[config.mk]
export PLATFORM = asap7
export DESIGN_NAME = alu_arb_ctrl
export DESIGN_NICKNAME = d
export VERILOG_FILES = /design/src/rtl/alu_ctrl_pkg.sv /design/src/rtl/alu_rr_arbiter.sv /design/src/rtl/alu_arb_ctrl.sv
export SDC_FILE = /design/constraint.sdc
export NUM_CORES = 1
export LEC_CHECK = 0
export ABC_AREA = 1
export BUFFER_PORTS_ARGS = -buffer_cell BUFx3_ASAP7_75t_R
export CAP_MARGIN = 30
export CORE_UTILIZATION = 49
export CORNER = TC
export DETAILED_ROUTE_END_ITERATION = 10
export MAX_ROUTING_LAYER = M5
export PLACE_DENSITY = 0.79
export SYNTH_ARGS = -nofsm -noshare
export SYNTH_HDL_FRONTEND = slang
export SYNTH_HIERARCHICAL = 1
export SYNTH_MINIMUM_KEEP_SIZE = 0
export SYNTH_SLANG_ARGS = --single-unit
export TNS_END_PERCENT = 30
[constraint.sdc]
# times in ps, capacitances in fF
create_clock -name clk -period 370 [get_ports clk]
set_input_delay 74 -clock clk [delete_from_list [all_inputs] [get_ports clk]]
set_output_delay 74 -clock clk [all_outputs]
set_load 1 [all_outputs]
[src/rtl/alu_ctrl_pkg.sv]
// Shared types and constants for the ALU request arbiter / sequencer.
package alu_ctrl_pkg;

  typedef enum logic [1:0] {
    IDLE = 2'b00,
    EXEC = 2'b01,
    WAIT = 2'b10,
    RESP = 2'b11
  } state_e;

  // Unit select, taken from alu_fun[3:2]
  localparam logic [1:0] ARITH = 2'b00;
  localparam logic [1:0] LOGIC = 2'b01;
  localparam logic [1:0] CMP   = 2'b10;
  localparam logic [1:0] SHIFT = 2'b11;

  localparam int DEFAULT_TIMEOUT = 8;

endpackage

[src/rtl/alu_rr_arbiter.sv]
// Two-requester grant logic. ALU_ARB_RR_EN selects round-robin; otherwise
// requester 0 has fixed priority and no pointer state exists.
module alu_rr_arbiter (
`ifdef ALU_ARB_RR_EN
  input  logic       clk_i,
  input  logic       rst_ni,
`endif
  input  logic [1:0] req_i,
  input  logic       accept_i,
  output logic [1:0] gnt_o
);

`ifdef ALU_ARB_RR_EN
  logic last_q, last_d;

  // On contention the requester not granted last wins
  always_comb begin
    gnt_o = req_i;
    if (req_i == 2'b11) gnt_o = last_q ? 2'b01 : 2'b10;
    last_d = last_q;
    if (accept_i) last_d = gnt_o[1];
  end

  always_ff @(posedge clk_i or negedge rst_ni) begin
    if (!rst_ni) last_q <= 1'b1;
    else         last_q <= last_d;
  end
`else
  logic unused_accept;
  assign unused_accept = accept_i;

  always_comb begin
    gnt_o = req_i;
    if (req_i == 2'b11) gnt_o = 2'b01;
  end
`endif

endmodule

[src/rtl/alu_arb_ctrl.sv]
// Arbitrates two requesters onto an external ALU and returns one response
// per operation. Optional round-robin arbitration via ALU_ARB_RR_EN.
module alu_arb_ctrl
  import alu_ctrl_pkg::*;
#(
  parameter int DATA_WIDTH = 16,
  parameter int SEL_LINE   = 4,
  parameter int TIMEOUT    = DEFAULT_TIMEOUT
) (
  input  logic                  clk,
  input  logic                  async_rst,
  input  logic                  req0_valid,
  input  logic                  req1_valid,
  output logic                  req0_ready,
  output logic                  req1_ready,
  input  logic [DATA_WIDTH-1:0] req0_a,
  input  logic [DATA_WIDTH-1:0] req0_b,
  input  logic [DATA_WIDTH-1:0] req1_a,
  input  logic [DATA_WIDTH-1:0] req1_b,
  input  logic [SEL_LINE-1:0]   req0_fun,
  input  logic [SEL_LINE-1:0]   req1_fun,
  output logic [DATA_WIDTH-1:0] alu_a,
  output logic [DATA_WIDTH-1:0] alu_b,
  output logic [SEL_LINE-1:0]   alu_fun,
  input  logic [DATA_WIDTH-1:0] arith_out,
  input  logic [DATA_WIDTH-1:0] logic_out,
  input  logic [DATA_WIDTH-1:0] cmp_out,
  input  logic [DATA_WIDTH-1:0] shift_out,
  input  logic                  carry_out,
  input  logic                  arith_flag,
  input  logic                  logic_flag,
  input  logic                  cmp_flag,
  input  logic                  shift_flag,
  output logic                  rsp_valid,
  input  logic                  rsp_ready,
  output logic                  rsp_id,
  output logic [DATA_WIDTH-1:0] rsp_data,
  output logic                  rsp_carry,
  output logic                  rsp_err
);

  localparam int              CNT_W    = $clog2(TIMEOUT + 1);
  localparam logic [CNT_W-1:0] CNT_LAST = CNT_W'(TIMEOUT - 1);

  state_e                  state_q;
  logic [CNT_W-1:0]        cnt_q;
  logic [DATA_WIDTH-1:0]   alu_a_q, alu_b_q, rsp_data_q;
  logic [SEL_LINE-1:0]     alu_fun_q;
  logic                    rsp_valid_q, rsp_id_q, rsp_carry_q, rsp_err_q;
  logic [1:0]              gnt;
  logic                    accept, sel_flag, sel_carry;
  logic [DATA_WIDTH-1:0]   sel_data;

  alu_rr_arbiter u_arb (
`ifdef ALU_ARB_RR_EN
    .clk_i    (clk),
    .rst_ni   (async_rst),
`endif
    .req_i    ({req1_valid, req0_valid}),
    .accept_i (accept),
    .gnt_o    (gnt)
  );

  // Gated by reset so ready stays low while reset is held
  assign req0_ready = async_rst && (state_q == IDLE) && gnt[0];
  assign req1_ready = async_rst && (state_q == IDLE) && gnt[1];
  assign accept     = req0_ready | req1_ready;

  always_comb begin
    sel_flag  = 1'b0;
    sel_data  = '0;
    sel_carry = 1'b0;
    case (alu_fun_q[3:2])
      ARITH: begin sel_flag = arith_flag; sel_data = arith_out; sel_carry = carry_out; end
      LOGIC: begin sel_flag = logic_flag; sel_data = logic_out; end
      CMP:   begin sel_flag = cmp_flag;   sel_data = cmp_out;   end
      SHIFT: begin sel_flag = shift_flag; sel_data = shift_out; end
      default: ;
    endcase
  end

  always_ff @(posedge clk or negedge async_rst) begin
    if (!async_rst) begin
      state_q     <= IDLE;
      cnt_q       <= '0;
      alu_a_q     <= '0;
      alu_b_q     <= '0;
      alu_fun_q   <= '0;
      rsp_valid_q <= 1'b0;
      rsp_id_q    <= 1'b0;
      rsp_data_q  <= '0;
      rsp_carry_q <= 1'b0;
      rsp_err_q   <= 1'b0;
    end else begin
      case (state_q)
        IDLE: if (accept) begin
          alu_a_q   <= gnt[1] ? req1_a   : req0_a;
          alu_b_q   <= gnt[1] ? req1_b   : req0_b;
          alu_fun_q <= gnt[1] ? req1_fun : req0_fun;
          rsp_id_q  <= gnt[1];
          state_q   <= EXEC;
        end
        EXEC: begin
          cnt_q   <= '0;
          state_q <= WAIT;
        end
        WAIT: begin
          if (sel_flag) begin
            rsp_data_q  <= sel_data;
            rsp_carry_q <= sel_carry;
            rsp_err_q   <= 1'b0;
            rsp_valid_q <= 1'b1;
            state_q     <= RESP;
          end else if (cnt_q == CNT_LAST) begin
            rsp_data_q  <= '0;
            rsp_carry_q <= 1'b0;
            rsp_err_q   <= 1'b1;
            rsp_valid_q <= 1'b1;
            state_q     <= RESP;
          end else begin
            cnt_q <= cnt_q + 1'b1;
          end
        end
        RESP: if (rsp_ready) begin
          rsp_valid_q <= 1'b0;
          state_q     <= IDLE;
        end
        default: state_q <= IDLE;
      endcase
    end
  end

  assign alu_a     = alu_a_q;
  assign alu_b     = alu_b_q;
  assign alu_fun   = alu_fun_q;
  assign rsp_valid = rsp_valid_q;
  assign rsp_id    = rsp_id_q;
  assign rsp_data  = rsp_data_q;
  assign rsp_carry = rsp_carry_q;
  assign rsp_err   = rsp_err_q;

endmodule

==> impl_metrics.env, run 1 <==
export IMPL_outcome="finished clean"
export IMPL_timing_final_crit_share_pct=94.9
export IMPL_r2r_start="alu_fun[3]"
export IMPL_async_flop_share_pct=100
export IMPL_internal_power_mw=0.770
export IMPL_yosys_area_top_type_share_pct=41.3
export IMPL_yosysSeqAreaShare_pct=41.3
export IMPL_routed_via_density=6.22
export IMPL_root_buffer="BUFx4"
export IMPL_cp_num_buf_inv=1
export IMPL_synthFlopType="DFFASRHQNx1"
export IMPL_htreeDepth=3
export IMPL_switchingPower_mw=0.477
export IMPL_slew_headroom_pct=37.7
export IMPL_clock_sinks=62
export IMPL_critPathKind="register to register"
export IMPL_clk_pin_slew_ps=21
export IMPL_clockBufferDepth=2
export IMPL_tightest_slew_ps=199
export IMPL_slew_violations=0
export IMPL_dieWidth_um=12.8
export IMPL_cts_resized=0
export IMPL_grt_pass1_vias=4560
export IMPL_irDropWorstVdd_mv=6.86
export IMPL_cp_slowest_cell="DFFASRHQNx1"
export IMPL_cp_required_ps=412
export IMPL_die_h_um=12.8
export IMPL_drive_above_1_share_pct=41.5
export IMPL_port_buffer_count=203
export IMPL_synth_comb_area_leader="compound AO/OA/AOI/OAI gates"
export IMPL_hpwl_mm=1.11
export IMPL_dp_cells=756
export IMPL_max_cap_viol_count=0
export IMPL_finalSetupViolCount=0
export IMPL_critical_path_startpoint_type="register"
export IMPL_clock_fmax_ghz=2.85
export IMPL_synth_xor_area_share_pct=0.564
export IMPL_hold_violations=0
export IMPL_hold_depth=2
export IMPL_regArea_sq_um=23.5
export IMPL_netlist_instances=434
export IMPL_gp_congestion=0.598
export IMPL_drtAntennaViolNets=0
export IMPL_core_sq_um=113
export IMPL_synth_area_sq_um=56.8
export IMPL_hold_end="state_q[1]"
export IMPL_pwr_density_cell_nw_per_um2=15700
export IMPL_multi_input_area_sq_um=27.1
export IMPL_rows=39
export IMPL_yosys_area_share_simple_pct=18.6
export IMPL_finish_utilization_pct=70.5
export IMPL_leakage_nw=59.8
export IMPL_yosys_top_cells_area="DFFASRHQNx1 (41%), AO21x1 (13%), OAI21x1 (7.6%), AND2x2 (6.2%), NOR2x1 (6.0%)"
export IMPL_synth_commonest_cells="AO21x1 (87), INVx1 (64), DFFASRHQNx1 (62)"
export IMPL_seqPwrFrac_pct=33.6
export IMPL_synth_top_area_cell="DFFASRHQNx1"
export IMPL_ctsHoldBuffers=0
export IMPL_synth_seq_cells=62
export IMPL_antenna_diode_count=0
export IMPL_worstPathArrival_ps=393
export IMPL_critPathTopFamily="compound AO/OA/AOI/OAI gates"
export IMPL_fillCellCount=649
export IMPL_avgSynthCellArea_sq_um=0.131
export IMPL_num_vias=4802
export IMPL_die_area_sq_um=163
export IMPL_wl_per_cell_um=1.81
export IMPL_numCtsBuffers=9
export IMPL_synthDistinctLibCells=27
export IMPL_cp_cell_sequence="INVx3 -> NOR2x2 -> AOI21x1 -> AOI21x1 -> OA21x2 -> OAI21x1 -> OAI21x1"
export IMPL_cpPeakStageDelay_ps=104
export IMPL_synth_adder_area_share_pct=0
export IMPL_grt_overflow_total=0
export IMPL_first_pass_iters=3
export IMPL_grt_pass1_wl_mm=2.22
export IMPL_rsz0062_at_grt="no"
export IMPL_final_setup_tns_ps=0
export IMPL_grt_usage_pct=13.7
export IMPL_synth_compound_area_share_pct=28.5
export IMPL_grt_max_degree=73
export IMPL_drc_errors=0
export IMPL_yosysMostFrequentCell="AO21x1"
export IMPL_power_mw=1.25
export IMPL_finalWirelength_mm=1.40
export IMPL_r2r_cells=7
export IMPL_drt_iter0_markers=101
export IMPL_sw_frac_of_total_pct=38.3
export IMPL_comb_power_share_pct=53.0
export IMPL_tritoncts="built"
export IMPL_stdcell_count=772
export IMPL_clk_latency_ps=61
export IMPL_yosysWarnings=33
export IMPL_ios=204
export IMPL_ff2ff_setup_slack_ps=19
export IMPL_cts_setup_buffers=0
export IMPL_start_util_pct=50.5
export IMPL_clock_skew_ps=3.46
export IMPL_period_needed_ps=351
export IMPL_crit_fanout=17
export IMPL_min_path_type="input port to register"
export IMPL_r2r_end="rsp_data[11]"
export IMPL_final_nets=835
export IMPL_endpoint_kind="register"
export IMPL_area_delta_synth_final_pct=39.6
export IMPL_clockPowerShare_pct=13.4
export IMPL_min_delay_start="rsp_ready"
==> worst max path at each step <==
stage               cells after the start            to        from
floorplan                               9   rsp_data[0]  alu_fun[3]
global placement                        7   rsp_data[2]  alu_fun[3]
detailed placement                      7   rsp_data[9]  alu_fun[3]
CTS                                     7   rsp_data[0]  alu_fun[3]
global route                            7   rsp_data[2]  alu_fun[3]
finish                                  7  rsp_data[11]  alu_fun[3]
==> cells by family after synthesis <==
group / Yosys count
other: 1
XOR/XNOR: 2
flip-flops: 62
buffers and inverters: 99
AND/OR/NAND/NOR: 112
AO/OA/AOI/OAI: 158
==> state kept, by name (all words and copies together), names as in the netlist <==
| signal | count |
|---|---|
| alu_a | 16 |
| alu_b | 16 |
| rsp_data | 16 |
| alu_fun | 4 |
| cnt_q | 4 |
| state_q | 2 |
| rsp_carry | 1 |
| rsp_err | 1 |
| rsp_id | 1 |
| rsp_valid | 1 |
==> power groups by stage <==
| stage | clock [mW] | combinational [mW] | sequential, mW |
|---|---|---|---|
| floorplan | 0 | 0.500 | 0.402 |
| global placement | 0 | 0.656 | 0.422 |
| detailed placement | 0 | 0.663 | 0.423 |
| CTS | 0.169 | 0.665 | 0.419 |
| global route | 0.176 | 0.697 | 0.426 |
| finish | 0.167 | 0.661 | 0.419 |
==> worst reg2reg max path: cells and delay by family (launching register included) <==
family,cells,stage delay [ps]
and+or+nand+nor,1,36
DFF,1,104
AOI/OAI and AO/OA,5,161
buffers and inverters,1,31
==> per-stage QoR <==
stage / setup WS, ps / cell area [sq um] / hold WS, ps
detailed placement: 22.5 / 77.4 / 56.7
global placement: 30.0 / 77.4 / 56.5
global route: 6.14 / 79.4 / 15.9
finish: 18.9 / 79.4 / 21.1
floorplan: 92.5 / 59.5 / 52.8
CTS: 23.7 / 79.4 / 18.4
==> cell type report <==
class | count | area share, %
multi-input combinational | 272 | 34.1
sequential | 62 | 29.6
timing repair buffer | 211 | 23.3
inverter | 71 | 4.13
tie | 62 | 3.42
tap | 78 | 2.87
clock buffer | 15 | 2.42
clock inverter | 1 | 0.110
==> metal layers <==
metal / share of wire (%) / vias up / global-route usage (%) / wire, um
M1: - / 1853 / - / -
M2: 38 / 2456 / 24.6 / 535
M3: 41 / 385 / 17.9 / 577
M4: 14 / 108 / 5.03 / 189
M5: 6.9 / 0 / 5.19 / 97
M6: 0 / 0 / - / 0
M7: 0 / - / - / 0
==> placed cells by master (no fill, tap or decap) <==
master / n
NOR2x1: 39
AOI21x1: 7
BUFx2: 1
BUFx8: 3
INVx1: 64
BUFx6f: 1
XOR2x2: 2
NOR3x1: 1
INVx5: 1
BUFx4: 9
INVx2: 4
OR3x1: 2
OAI21x1: 37
TIEHIx1: 62
AO21x1: 87
NAND3x1: 4
INVx4: 1
BUFx3: 210
NAND2x1: 6
AND3x1: 13
AO22x1: 21
OA21x2: 5
NAND2x2: 3
AND2x2: 40
INVx3: 2
DFFASRHQNx1: 62
AOI211x1: 1
BUFx10: 2
NOR2x2: 4
Note: power is estimated with default switching activity, not from simulation.
==> run 2, diff against run 1 <==
--- a/config.mk
+++ b/config.mk
@@ -5,14 +5,13 @@
 export SDC_FILE = /design/constraint.sdc
 export NUM_CORES = 1
 export LEC_CHECK = 0
-export ABC_AREA = 1
 export BUFFER_PORTS_ARGS = -buffer_cell BUFx3_ASAP7_75t_R
 export CAP_MARGIN = 30
-export CORE_UTILIZATION = 49
+export CORE_UTILIZATION = 50
 export CORNER = TC
 export DETAILED_ROUTE_END_ITERATION = 10
 export MAX_ROUTING_LAYER = M5
-export PLACE_DENSITY = 0.79
+export PLACE_DENSITY = 0.8
 export SYNTH_ARGS = -nofsm -noshare
 export SYNTH_HDL_FRONTEND = slang
 export SYNTH_HIERARCHICAL = 1
==> impl_metrics.env, run 2 <==
export IMPL_drtAntennaViolNets=0
export IMPL_tritoncts="built"
export IMPL_clk_latency_ps=60
export IMPL_synth_seq_cells=62
export IMPL_grt_usage_pct=13.6
export IMPL_r2r_cells=5
export IMPL_root_buffer="BUFx4"
export IMPL_endpoint_kind="register"
export IMPL_async_flop_share_pct=100
export IMPL_finish_instance_area_sq_um=80.7
export IMPL_yosysWarnings=33
export IMPL_ios=204
export IMPL_hpwl_mm=1.13
export IMPL_cp_required_ps=413
export IMPL_finalSetupViolCount=0
export IMPL_crit_fanout=22
export IMPL_synth_top_area_cell="DFFASRHQNx1"
export IMPL_num_vias=4866
export IMPL_max_cap_viol_count=0
export IMPL_die_h_um=12.9
export IMPL_grt_pass1_vias=4899
export IMPL_synth_commonest_cells="INVx1 (90), AND2x2 (82), AO21x1 (66)"
export IMPL_clock_fmax_ghz=3.17
export IMPL_cts_resized=0
export IMPL_clock_sinks=62
export IMPL_grt_pass1_wl_mm=2.26
export IMPL_finish_utilization_pct=68.8
export IMPL_finalWirelength_mm=1.42
export IMPL_clockBufferDepth=2
export IMPL_final_setup_tns_ps=0
export IMPL_r2r_start="alu_fun[2]"
export IMPL_mostFrequentLayoutCell="BUFx3"
export IMPL_ff2ff_setup_slack_ps=54
export IMPL_clk_pin_slew_ps=20
export IMPL_grt_overflow_total=0
export IMPL_synthFlopType="DFFASRHQNx1"
export IMPL_critPathKind="register to register"
export IMPL_tightest_slew_ps=173
export IMPL_die_area_sq_um=167
export IMPL_yosys_top_cells_area="DFFASRHQNx1 (39%), AND2x2 (12%), AO21x1 (9.7%), INVx1 (6.6%), AO21x2 (5.0%)"
export IMPL_first_pass_iters=4
export IMPL_outcome="finished clean"
export IMPL_fillCellCount=669
export IMPL_leakage_nw=65.3
export IMPL_drt_iter0_markers=105
export IMPL_rows=40
export IMPL_drive_above_1_share_pct=53.9
export IMPL_numCtsBuffers=9
export IMPL_final_cell_mix="BUFx3 (209), INVx1 (90), AND2x2 (82)"
export IMPL_hold_worst_slack_ps=17.2
export IMPL_cp_startpoint="alu_fun[2]"
export IMPL_grt_max_degree=61
export IMPL_yosysMostFrequentCell="INVx1"
export IMPL_worst_slack_ps=54.4
export IMPL_slew_violations=0
export IMPL_clock_skew_ps=3.03
export IMPL_wl_per_cell_um=1.76
export IMPL_drc_errors=0
export IMPL_pwr_density_cell_nw_per_um2=15000
export IMPL_place_area_sq_um=79.0
export IMPL_avgSynthCellArea_sq_um=0.126
export IMPL_critical_path_startpoint_type="register"
export IMPL_r2r_end="cnt_q[2]"
export IMPL_core_sq_um=117
export IMPL_netlist_instances=473
export IMPL_synthDistinctLibCells=31
export IMPL_timing_final_crit_share_pct=85.3
export IMPL_worstPathArrival_ps=358
export IMPL_htreeDepth=3
export IMPL_antenna_diode_count=0
export IMPL_final_nets=867
export IMPL_yosys_area_top_type_share_pct=39.5
export IMPL_power_mw=1.21
export IMPL_period_needed_ps=316
export IMPL_rsz0062_at_grt="no"
export IMPL_irDropWorstVdd_mv=8.12
export IMPL_yosysSeqAreaShare_pct=39.5
export IMPL_synth_area_sq_um=59.5
export IMPL_dp_cells=789
export IMPL_port_buffer_count=203
export IMPL_stdcell_count=805
export IMPL_hold_violations=0
export IMPL_gp_congestion=0.592
export IMPL_start_util_pct=50.8
export IMPL_dieWidth_um=12.9
export IMPL_area_delta_synth_final_pct=35.6
export IMPL_min_path_type="input port to async pin"
export IMPL_slew_headroom_pct=46.1
export IMPL_pre_cts_ws_ps=58.5
export IMPL_routed_via_density=6.04
-- run 2: changes by cell type after synthesis, sizes merged, moves of 17 or more --
| cell | delta |
|---|---|
| OR2 | +17 |
| AO22 | -21 |
| OAI21 | -35 |
| AND2 | +52 |
| NOR2 | -41 |
| INV | +23 |
-- run 2: timing repair --
item,CTS,global route
setup buffers,0,0
endpoints found under the hold margin,0,2
hold buffers,0,1
-- run 2: worst max-delay path by stage --
stage                           end  cells past startpoint  slack (ps)
after global routing       cnt_q[2]                      5          46
final                      cnt_q[2]                      5          54
after CTS                  cnt_q[2]                      5          56
after floorplan           alu_a[12]                      8         109
after global placement     alu_a[9]                      7          66
after detailed placement   cnt_q[2]                      5          58
-- run 2: where the power goes --
| group | total, mW | leakage [nW] | internal (mW) | switching (mW) |
|---|---|---|---|---|
| combinational | 0.682 | 53.0 | 0.380 | 0.302 |
| clock | 0.142 | 1.96 | 0.0766 | 0.0651 |
| sequential | 0.386 | 10.4 | 0.337 | 0.0489 |
-- run 2: kinds of logic (layout without fill, tap and decap cells) --
logic type / after synthesis / in the layout / share of synthesized area, %
xor gates and xnor gates: 1 / 1 / 0.269
DFF: 62 / 62 / 39.5
other: 1 / 62 / 0.0735
buffers and inverters: 128 / 319 / 13.6
AOI/OAI and AO/OA: 139 / 139 / 24.0
and+or+nand+nor: 142 / 142 / 22.6
-- run 2: cell type report --
cell class / count / area (sq um) / share of cell area, %
clock buffers: 15 / 1.62 / 2.01
multi-input cells: 282 / 27.9 / 34.6
repair buffers: 210 / 18.4 / 22.8
tie cells: 62 / 2.71 / 3.36
inverters: 94 / 4.27 / 5.29
flip-flops and latches: 62 / 23.5 / 29.1
well taps: 80 / 2.33 / 2.89
-- run 2: worst max-delay path, cell delays in order, from the launching register on --
cell and delay, ps:
DFFASRHQNx1 76, INVx2 48, AO211x2 50, AOI221x1 68
NAND2x1 31, AO21x1 22
-- run 2: layer usage --
layer  track usage [%]  vias up  wire [um]
M1                   -     1937          -
M2                23.5     2482        540
M3                19.2      355        606
M4                4.79       92        190
M5                4.25        0         78
M6                   -        0          0
M7                   -        -          0
==> run 3, diff against run 2 <==
--- a/config.mk
+++ b/config.mk
@@ -7,11 +7,12 @@
 export LEC_CHECK = 0
 export BUFFER_PORTS_ARGS = -buffer_cell BUFx3_ASAP7_75t_R
 export CAP_MARGIN = 30
-export CORE_UTILIZATION = 50
+export CORE_UTILIZATION = 51
 export CORNER = TC
+export CTS_BUF_LIST = BUFx2_ASAP7_75t_R BUFx4_ASAP7_75t_R BUFx8_ASAP7_75t_R
 export DETAILED_ROUTE_END_ITERATION = 10
 export MAX_ROUTING_LAYER = M5
-export PLACE_DENSITY = 0.8
+export PLACE_DENSITY = 0.81
 export SYNTH_ARGS = -nofsm -noshare
 export SYNTH_HDL_FRONTEND = slang
 export SYNTH_HIERARCHICAL = 1
==> impl_metrics.env, run 3 (same netlist as run 2, synthesis figures left out) <==
export IMPL_hpwl_mm=1.14
export IMPL_critPathKind="register to output pin"
export IMPL_clock_fmax_ghz=3.15
export IMPL_num_vias=4853
export IMPL_slew_headroom_pct=36.5
export IMPL_ff2ff_setup_slack_ps=83
export IMPL_drc_errors=0
export IMPL_timing_final_crit_share_pct=85.8
export IMPL_start_util_pct=52.6
export IMPL_hold_worst_slack_ps=41.5
export IMPL_ios=204
export IMPL_m2_usage_pct=24.5
export IMPL_slew_violations=0
export IMPL_worst_slack_ps=52.5
export IMPL_final_cell_mix="BUFx3 (210), INVx1 (90), AND2x2 (82)"
export IMPL_grt_usage_pct=14.1
export IMPL_endpoint_kind="output pin"
export IMPL_clockPowerShare_pct=10.3
export IMPL_min_delay_start="rsp_ready"
export IMPL_finish_instance_area_sq_um=80.4
export IMPL_drt_iter0_markers=198
export IMPL_outcome="finished clean"
export IMPL_ctsHoldBuffers=0
export IMPL_hold_depth=3
export IMPL_cp_slowest_cell="DFFASRHQNx1"
export IMPL_max_cap_viol_count=0
export IMPL_grt_overflow_total=0
export IMPL_cp_common_cell="BUFx3"
export IMPL_cpPeakStageDelay_ps=85
export IMPL_final_setup_tns_ps=0
export IMPL_routed_via_density=6.05
export IMPL_dp_cells=788
export IMPL_cts_resized=0
export IMPL_period_needed_ps=317
export IMPL_hold_end="state_q[0]"
export IMPL_switchingPower_mw=0.416
export IMPL_area_delta_synth_final_pct=35.1
export IMPL_r2r_cells=5
export IMPL_die_area_sq_um=164
export IMPL_stdcell_count=802
export IMPL_root_buffer="BUFx4"
export IMPL_cts_setup_buffers=0
export IMPL_gp_congestion=0.595
export IMPL_pre_cts_ws_ps=61.3
export IMPL_port_buffer_count=203
export IMPL_r2r_start="alu_fun[2]"
export IMPL_htreeDepth=3
export IMPL_clockBufferDepth=2
export IMPL_sw_frac_of_total_pct=34.8
export IMPL_worstPathArrival_ps=243
export IMPL_critical_path_startpoint_type="register"
export IMPL_rows=39
export IMPL_pwr_density_cell_nw_per_um2=14900
export IMPL_grt_pass1_wl_mm=2.30
export IMPL_drive_above_1_share_pct=53.9
export IMPL_grt_max_degree=63
export IMPL_clock_skew_ps=3.67
export IMPL_grt_m3_usage_pct=19.6
export IMPL_clk_latency_ps=61
export IMPL_die_h_um=12.8
export IMPL_finalSetupViolCount=0
export IMPL_leakage_nw=65.0
export IMPL_clock_sinks=62
export IMPL_min_path_type="input port to register"
export IMPL_wl_per_cell_um=1.77
export IMPL_rsz0062_at_grt="no"
export IMPL_antenna_diode_count=0
export IMPL_grt_pass1_vias=4839
export IMPL_finish_utilization_pct=71.0
export IMPL_comb_power_share_pct=56.9
export IMPL_seqPwrFrac_pct=32.8
export IMPL_power_mw=1.20
export IMPL_clk_pin_slew_ps=20
export IMPL_fillCellCount=652
export IMPL_tightest_slew_ps=203
export IMPL_busiest_layer="M2"
export IMPL_tritoncts="built"
export IMPL_r2r_end="cnt_q[2]"
export IMPL_crit_fanout=17
export IMPL_grtUsagem4_pct=4.74
export IMPL_irDropWorstVdd_mv=7.16
export IMPL_drtAntennaViolNets=0
export IMPL_internal_power_mw=0.779
export IMPL_core_sq_um=113
export IMPL_first_pass_iters=4
export IMPL_hold_violations=0
export IMPL_dieWidth_um=12.8
export IMPL_finalWirelength_mm=1.42
export IMPL_cp_startpoint="alu_fun[2]"
export IMPL_place_area_sq_um=79.0
export IMPL_numCtsBuffers=9
export IMPL_final_nets=867
export IMPL_cp_cell_sequence="INVx2 -> BUFx3 -> BUFx3"
export IMPL_cp_required_ps=296
export IMPL_mostFrequentLayoutCell="BUFx3"
run 3: worst max-delay path, delay by kind of cell, from the launching register on:
kind                   cells  cell delay [ps]
DFF                        1               85
buffers and inverters      3               95
run 3: layout make-up:
class	instances	area [sq um]	share of cell area, %
multi-input combinational	282	27.9	34.7
sequential	62	23.5	29.2
timing repair buffer	210	18.4	22.9
inverter	94	4.27	5.31
tie	62	2.71	3.37
tap	78	2.27	2.83
clock buffer	12	1.24	1.54
clock inverter	2	0.117	0.145
run 3: how the worst max path moves through the flow:
stage / to / slack (ps) / cells past startpoint
6_report: alu_fun[2] / 53 / 3
5_1_grt: alu_fun[2] / 41 / 3
4_1_cts: alu_fun[2] / 51 / 3
3_5_place_dp: alu_fun[1] / 61 / 7
3_3_place_gp: alu_a[13] / 65 / 7
2_1_floorplan: alu_a[12] / 109 / 8
run 3: per-layer routing:
layer,part of all wire [%],vias up,wire length [um]
M1,-,1936,-
M2,36,2453,512
M3,44,364,620
M4,13,100,191
M5,6.6,0,94
M6,0,0,0
M7,0,-,0
run 3: power groups by stage:
stage	logic (mW)	registers [mW]	clock network, mW
after global routing	0.717	0.397	0.132
after detailed placement	0.682	0.397	0
final	0.680	0.392	0.123
after floorplan	0.512	0.375	0
after global placement	0.676	0.395	0
after CTS	0.685	0.392	0.125
